--- config.mk ---
export PLATFORM = ihp-sg13g2
export DESIGN_NAME = ddr2_sys_st_timing_fifo_adt
export DESIGN_NICKNAME = d
export VERILOG_FILES = /design/src/rtl/ddr2_sys_st_timing_fifo_adt.sv
export SDC_FILE = /design/constraint.sdc
export NUM_CORES = 1
export LEC_CHECK = 0
export BUFFER_PORTS_ARGS = -buffer_cell sg13g2_buf_1
export CELL_PAD_IN_SITES_DETAIL_PLACEMENT = 0
export CELL_PAD_IN_SITES_GLOBAL_PLACEMENT = 1
export CORE_MARGIN = 22
export CORE_UTILIZATION = 50
export DETAILED_ROUTE_END_ITERATION = 10
export GPL_TIMING_DRIVEN = 0
export PLACE_DENSITY_LB_ADDON = 0.1
export SLEW_MARGIN = 20
export SYNTH_ARGS = -nofsm -noshare
export SYNTH_HDL_FRONTEND = slang
export SYNTH_SLANG_ARGS = --single-unit
--- constraint.sdc ---
create_clock -name clk -period 1.6 [get_ports clk]
set_clock_uncertainty 0.05 [all_clocks]
set_input_delay 0.24 -clock clk [delete_from_list [all_inputs] [get_ports clk]]
set_output_delay 0.24 -clock clk [all_outputs]
set_load 0.01 [all_outputs]
--- src/rtl/ddr2_sys_st_timing_fifo_adt.sv ---
// ddr2_sys_st_timing_fifo_adt
// Avalon-ST timing adapter: takes beats from a source that ignores backpressure
// and holds them in a DEPTH-entry show-ahead FIFO until the sink accepts them.
// in_ready is advisory only (almost-full). A beat that arrives when the FIFO
// cannot take it is dropped, and the sticky overflow flag is set.
// Optional build macro ST_TIMING_FIFO_DROP_CNT_EN: when defined, drop_cnt is a
// saturating 16-bit count of dropped beats. When undefined, drop_cnt is tied to 0.
module ddr2_sys_st_timing_fifo_adt #(
  parameter int unsigned DATA_W    = 8,
  parameter int unsigned DEPTH     = 8,
  parameter int unsigned AF_MARGIN = 2
) (
  input  logic                     clk,
  input  logic                     reset,
  input  logic                     in_valid,
  input  logic [DATA_W-1:0]        in_data,
  output logic                     in_ready,
  output logic                     out_valid,
  output logic [DATA_W-1:0]        out_data,
  input  logic                     out_ready,
  input  logic                     clr_overflow,
  output logic                     overflow,
  output logic [$clog2(DEPTH):0]   level,
  output logic [15:0]              drop_cnt
);

  localparam int unsigned AW = $clog2(DEPTH);
  localparam logic [AW:0] FULL_LVL = (AW+1)'(DEPTH);
  // in_ready holds while (DEPTH - level) > AF_MARGIN, i.e. level < DEPTH - AF_MARGIN
  localparam logic [AW:0] AF_LVL   = (AW+1)'(DEPTH - AF_MARGIN);

  logic [DATA_W-1:0] r_mem [DEPTH];
  logic [AW-1:0]     r_wr_ptr;
  logic [AW-1:0]     r_rd_ptr;
  logic [AW:0]       r_level;
  logic              r_overflow;

  logic w_pop;
  logic w_push;
  logic w_drop;

  // Handshake decode from the registered occupancy
  always_comb begin
    w_pop  = (r_level != '0) && out_ready;
    w_push = in_valid && ((r_level != FULL_LVL) || w_pop);
    w_drop = in_valid && !w_push;
  end

  // Payload storage; contents are deliberately not reset
  always_ff @(posedge clk) begin
    if (w_push && !reset)
      r_mem[r_wr_ptr] <= in_data;
  end

  // Pointers and occupancy
  always_ff @(posedge clk) begin
    if (reset) begin
      r_wr_ptr <= '0;
      r_rd_ptr <= '0;
      r_level  <= '0;
    end else begin
      if (w_push)
        r_wr_ptr <= r_wr_ptr + AW'(1);
      if (w_pop)
        r_rd_ptr <= r_rd_ptr + AW'(1);
      unique case ({w_push, w_pop})
        2'b10:   r_level <= r_level + (AW+1)'(1);
        2'b01:   r_level <= r_level - (AW+1)'(1);
        default: r_level <= r_level;
      endcase
    end
  end

  // Sticky overflow; a drop in the clear cycle wins
  always_ff @(posedge clk) begin
    if (reset)
      r_overflow <= 1'b0;
    else if (w_drop)
      r_overflow <= 1'b1;
    else if (clr_overflow)
      r_overflow <= 1'b0;
  end

`ifdef ST_TIMING_FIFO_DROP_CNT_EN
  logic [15:0] r_drop_cnt;

  // Saturating dropped-beat counter; clear restarts the count at this cycle's drop
  always_ff @(posedge clk) begin
    if (reset)
      r_drop_cnt <= '0;
    else if (clr_overflow)
      r_drop_cnt <= {15'd0, w_drop};
    else if (w_drop && (r_drop_cnt != '1))
      r_drop_cnt <= r_drop_cnt + 16'd1;
  end

  // Counter output
  always_comb drop_cnt = r_drop_cnt;
`else
  // No counter in this build
  always_comb drop_cnt = '0;
`endif

  // Output decode, all from registers
  always_comb begin
    level     = r_level;
    out_valid = (r_level != '0);
    out_data  = r_mem[r_rd_ptr];
    in_ready  = (r_level < AF_LVL);
    overflow  = r_overflow;
  end

endmodule

==> results of run 1 <==
[layer usage]
metal	track usage, %	up-vias
Metal1	-	1266
Metal2	15.2	973
Metal3	9.65	16
Metal4	0	0
Metal5	0	-
[logic make-up after synthesis]
kind of cell           after synthesis  synth area share, %
other                                2                0.213
buffers and inverters               36                 5.69
XOR/XNOR                             5                 1.06
AND/OR/NAND/NOR                     48                 6.78
AO/OA/AOI/OAI                       14                 2.15
multiplexers                        88                 28.1
flip-flops                          78                 56.0
[critical path: stages (launching register included)]
cell and delay [ns]:
dfrbpq_1 0.19, buf_8 0.08, buf_8 0.08, buf_16 0.09
mux4_1 0.23, mux2_1 0.12, buf_2 0.09
[metrics by stage]
step                      worst slack [ns]  utilization [%]  total power, mW  instance area (sq um)
after floorplan                      0.416                -             3.37                   7490
after global placement               0.104             58.1             3.49                   7690
after detailed placement            -0.165             58.7             3.51                   7760
after CTS                        0.0000482             62.2             4.77                   8230
after global routing                0.0101             62.6             4.91                   8280
final                               0.0926             62.6             4.74                   8280
[flip-flops by register name, indices dropped and copies added, names as in the netlist, named ones only]
name      cells
level         4
overflow      1
r_mem        64
r_wr_ptr      3
r_rd_ptr      3
[layout make-up]
| cell class | instances | share of cell area (%) |
|---|---|---|
| Clock buffer | 17 | 4.74 |
| Inverter | 3 | 0.197 |
| Clock inverter | 2 | 0.132 |
| Buffer | 32 | 4.71 |
| Multi-Input combinational cell | 155 | 31.4 |
| Sequential cell | 78 | 46.2 |
| Timing Repair Buffer | 43 | 4.39 |
| Tie cell | 94 | 8.24 |
[worst min-delay path by stage]
stage                             end  cells past startpoint         start
after floorplan           r_mem[0][0]                      1   r_mem[0][0]
after detailed placement     overflow                      2      overflow
after global placement       overflow                      2      overflow
final                        overflow                      3  clr_overflow
after CTS                    overflow                      3  clr_overflow
after global routing         overflow                      3  clr_overflow
[power groups by stage]
stage	clock [mW]	combinational, mW	sequential, mW
finish	1.26	0.471	3.01
global route	1.37	0.520	3.02
global placement	0	0.454	3.03
CTS	1.29	0.465	3.02
floorplan	0	0.356	3.01
detailed placement	0	0.467	3.04
[cell usage after synthesis]
| cell | n |
|---|---|
| or3_2 | 1 |
| buf_8 | 3 |
| nand4_1 | 6 |
| a21oi_1 | 6 |
| and2_1 | 2 |
| buf_1 | 22 |
| dfrbpq_1 | 78 |
| nor3_1 | 2 |
| xor2_1 | 4 |
| a21o_1 | 1 |
| or2_1 | 1 |
| nor2b_1 | 2 |
| a221oi_1 | 3 |
| or4_1 | 1 |
| and3_1 | 1 |
| or3_1 | 1 |
| nor2_1 | 13 |
| tiehi | 1 |
| nand2_2 | 3 |
| nor4_1 | 1 |
| nand2_1 | 4 |
| buf_2 | 1 |
| nand3b_1 | 1 |
| and4_1 | 1 |
| nand2b_1 | 3 |
| xnor2_1 | 1 |
| tielo | 1 |
| nand3_1 | 4 |
| inv_1 | 3 |
| mux4_1 | 16 |
| nor4_2 | 1 |
| o21ai_1 | 4 |
| buf_4 | 6 |
| buf_16 | 1 |
| mux2_1 | 72 |
[what timing repair did]
item	4_1_cts	5_1_grt
gates resized for setup	11	2
setup endpoints to repair	8	13
setup buffers	0	6
==> flow_summary.toml, run 1 <==
[power_and_ir_drop]
power_leakage_nw = 364
seq_power_share_pct = 63.5
peakVddDrop_mv = 10.2
internal-power_mw = 3.97
power-per-cell-area_mw_per_mm2 = 573
power.switching_mw = 0.772
switching_share_pct = 16.3
clkPwrFrac_pct = 26.6
p_comb_share_pct = 9.9

[detailed_routing]
drt_pass1_iterations = 4
wl_mm = 10.9
routed.top_layer = "Metal4"
routedWlPerCell_um = 25.6
detail_route.wirelength.metal2_mm = 5.98
ant_nets = 0
total_number_of_vias = 2255
wl_metal3_mm = 4.81
post-route-drc-count = 0
detail_route.vias_per_cell = 5.32
dr.first_iter.drc_count = 123
dr_wl_metal4_um = 82

[die]
initial_utilization_pct = 51.6
chipHeight_um = 161
ioPinCount = 44
n_tap_cell = 0
fp-row-count = 30
fp.dieW_um = 161
core_area_sq_mm = 0.0132
die_area_sq_mm = 0.0259

[placed_design]
hpwl_mm = 7.83
place.detailed.instances = 400
gp_routability_congestion = 0.512
port_buf_inserts = 27

[global_route]
global_route.overflow_total = 0
grt_antenna_before_repair = 0
wire_length_of_the_first_global_routing_pass_mm = 17.1
grt_pass1_vias = 2513
aggregate_global_route_resource_usage_pct = 6.06
grt_start_max_net_pins = 17

[worst_setup_path]
rr_endpoint = "r_mem[7][6]"
timing.rr.start = "level[2]"
endpoint = "out_data[1]"
worstPathRequired_ns = 1.31
timing.reg2reg.setup_slack_ns = 0.13
worstPathArrival_ns = 1.22
worst-path-max-fanout = 8
worstSetupEndpointType = "output pin"
reg2reg_depth = 8
critPathLaunchType = "flip-flop"
worst-setup-path-type = "flip-flop to output pin"

[clock_tree]
clock_h_tree_levels = 4
ctsHoldBuffers = 0
cts-root-buf = "buf_4"
tritoncts.num_buffers = 17
cts_num_sinks = 78
clk-insertion-delay-late_ns = 0.33
clock_tree.buffer_depth = 2
tritoncts = "built"
clk_pin_slew_ns = 0.03

[timing]
grt_setup_unrepaired = "false"
timing_worst_slew_pin_value_ns = 0.323
setup_viol_count_final = 0
timing.setup.tns_ns = 0
finalWorstPathRequiredPeriod_ns = 1.51
pins_over_slew_limit = 0
post-route-period-util_pct = 94.2
fanout_violations = 1
final_hold_viol_count = 0
holdWs_ns = 0.0555
max_slew_margin_pct = 87.1
fmax_ghz = 0.663

[cells_and_area]
layoutNonFillerInstCount = 424
final_common_cell = "tiehi"
n_antenna_cell = 0
fill_cells = 636
multi_input_area_sq_mm = 0.00260
num-nets-final = 437
sequential_cell_area_sq_mm = 0.00382
areaGrowthSynthToFinish_pct = 21.3
drive_above_1_share_pct = 9.43
most_frequent_cells_in_the_layout = "tiehi, dfrbpq_1, mux2_1"

[synth]
netlist.top_cell.by_area = "dfrbpq_1"
synth_sequential_area_ratio_pct = 56.0
yosysWarnings = 1
synth.area.top_cells = "dfrbpq_1, mux2_1, mux4_1, buf_1, nor2_1"
syn-instance-count = 271
netlist_area_sq_mm = 0.00682
synth_top_area_share_pct = 56.0
post_synth.cell_area_avg_sq_um = 25.2
yosys.cell_types.count = 35
synth.ff_latch_count = 78

[hold_path]
min_path_type = "primary input to flip-flop"

[run]
cap_violations = 0

[run_status]
run_status = "complete, but fails checks"
violated_checks = "max-fanout violations"
Note: power is estimated with default switching activity, not from simulation.
==> run 2: changes to the inputs <==
--- a/config.mk
+++ b/config.mk
@@ -11,7 +11,6 @@
 export CORE_MARGIN = 22
 export CORE_UTILIZATION = 50
 export DETAILED_ROUTE_END_ITERATION = 10
-export GPL_TIMING_DRIVEN = 0
 export PLACE_DENSITY_LB_ADDON = 0.1
 export SLEW_MARGIN = 20
 export SYNTH_ARGS = -nofsm -noshare
==> run 2 against run 1 <==
  * The run still ends with max-fanout violations unresolved
  * Non-clock buffer count is 27 lower
  * Routed wire length is 0.82% lower
  * Die area unchanged
  * Final cell count is 6.4% lower
  * Sequential power hardly changed
  * Combinational power fell by 7.4%
  * Clock power hardly changed
  * Count of clock-buffer cells in the layout is the same
  * Fmax increased by 3.0%
  * Worst hold slack lost 0.0079 ns
==> flow_summary.toml, run 2 (synthesis gave the netlist of run 1 again) <==
[run_status]
run_status = "complete, but fails checks"
violated_checks = "max-fanout violations"

[cells_and_area]
regMostFlops = "r_mem"
post_layout_utilization_of_the_core_pct = 60.3
number_of_flip_flops_under_the_largest_register_name = 64
n_antenna_cell = 0
most_frequent_cells_in_the_layout = "tiehi, dfrbpq_1, mux2_1"
drive_above_1_share_pct = 8.31
num-nets-final = 410
areaGrowthSynthToFinish_pct = 16.9
final_common_cell = "tiehi"
fill_cells = 673

[clock_tree]
ctsHoldBuffers = 0
clock_tree.buffer_depth = 2
clock_h_tree_levels = 4
clk-insertion-delay-late_ns = 0.34
cts-root-buf = "buf_4"
cts_num_sinks = 78
cts_post_setup_buffers_inserted = 0
tritoncts.num_buffers = 17
clk_pin_slew_ns = 0.03
tritoncts = "built"

[timing]
max_slew_margin_pct = 71.7
pins_over_slew_limit = 0
setup_viol_count_final = 0
timing_worst_slew_pin_value_ns = 0.710
final_hold_viol_count = 0
grt_setup_unrepaired = "false"
fanout_violations = 1
fmax_ghz = 0.683
holdWs_ns = 0.0476
timing.setup.tns_ns = 0
finalWorstPathRequiredPeriod_ns = 1.46
post-route-period-util_pct = 91.5

[detailed_routing]
detail_route.wirelength.metal2_mm = 6.03
post-route-drc-count = 0
total_number_of_vias = 2203
wl_metal3_mm = 4.68
wl_mm = 10.8
dr.first_iter.drc_count = 83
routedWlPerCell_um = 27.2
detail_route.vias_per_cell = 5.55
dr_wl_metal4_um = 71
ant_nets = 0
drt_pass1_iterations = 4

[global_route]
gr-usage-metal3_pct = 9.30
wire_length_of_the_first_global_routing_pass_mm = 16.7
global_route.overflow_total = 0
grt_start_max_net_pins = 17
gr-usage-metal4_pct = 0
grt_antenna_before_repair = 0
metal2_track_demand_over_resource_pct = 15.2
grt_pass1_vias = 2414
aggregate_global_route_resource_usage_pct = 5.95
grt_busiest_layer = "Metal2"

[die]
fp-row-count = 30
core_area_sq_mm = 0.0132
n_tap_cell = 0
ioPinCount = 44
fp.dieW_um = 161
initial_utilization_pct = 51.6
die_area_sq_mm = 0.0259
chipHeight_um = 161

[worst_setup_path]
worstSetupEndpointType = "output pin"
path_buf_inv = 2
path_delay_family = "multiplexers"
critPathLaunchType = "flip-flop"
cell_with_the_biggest_individual_delay_on_the_critical_path = "mux4_1"
worst-path-max-fanout = 4
timing.rr.start = "r_wr_ptr[2]"
critical_path.max_stage_delay_ns = 0.25
timing.reg2reg.setup_slack_ns = 0.18
reg2reg_depth = 4
worst-setup-path-type = "flip-flop to output pin"
worstPathArrival_ns = 1.17
rr_endpoint = "r_mem[4][6]"
cp.depth = 4
endpoint = "out_data[1]"
worstPathRequired_ns = 1.31
worstPathCellList = "buf_4, mux4_1, mux2_1, buf_1"

[run]
cap_violations = 0

[placed_design]
gp_routability_congestion = 0.510
hpwl_mm = 7.97
port_buf_inserts = 27

[hold_path]
min_path_type = "primary input to flip-flop"

[power_and_ir_drop]
peakVddDrop_mv = 5.78
power-per-cell-area_mw_per_mm2 = 590
power_leakage_nw = 372
[run 2: cell types whose count changed in the layout (fill, tap and decap cells not counted)]
cell	before	now
buf_1	58	39
buf_4	7	3
buf_16	2	0
buf_2	4	2
dfrbpq_1	77	76
dfrbpq_2	1	2
[run 2: worst min path at each step]
stage | from | endpoint | slack [ns] | depth (start not counted)
4_1_cts | clr_overflow | overflow | 0.04 | 3
3_5_place_dp | overflow | overflow | 0.25 | 2
5_1_grt | clr_overflow | overflow | 0.02 | 3
2_1_floorplan | r_mem[0][0] | r_mem[0][0] | 0.25 | 1
3_3_place_gp | overflow | overflow | 0.25 | 2
6_report | clr_overflow | overflow | 0.05 | 3
[run 2: metrics by stage]
step                      cells  power (mW)  area, sq um  worst slack (ns)
after floorplan             363        3.37         7490             0.416
after global placement      378        3.47         7540            0.0833
after detailed placement    378        3.49         7540            0.0729
after CTS                   397        4.74         7950           0.00106
after global routing        397        4.87         7970            0.0417
final                       397        4.71         7970             0.136
[run 2: where the power goes]
part           internal [mW]  switching, mW
clock                  0.756          0.491
combinational          0.262          0.174
sequential              2.94         0.0871
[run 2: final cells by class]
| class | count | area, sq um | share of cell area, % |
|---|---|---|---|
| clock buffers | 17 | 392 | 4.92 |
| flip-flops and latches | 78 | 3820 | 48.0 |
| tie cells | 94 | 682 | 8.56 |
| inverters | 3 | 16.3 | 0.205 |
| multi-input cells | 155 | 2600 | 32.6 |
| clock inverters | 2 | 10.9 | 0.137 |
| repair buffers | 48 | 448 | 5.62 |
[run 2: metal layers]
layer,vias up,part of all wire [%]
Metal5,-,0
Metal4,0,0.66
Metal3,15,43
Metal2,980,56
Metal1,1208,-
[run 2: what timing repair did]
action	CTS	global route
setup endpoints to repair	3	7
pin swaps	0	0
resized for setup	2	5
hold endpoints to repair	0	0
[run 2: tightest hold or removal path, cell delays in order]
cell and delay (ns):
buf_1 0.05, nand2b_1 0.06, a21oi_1 0.05
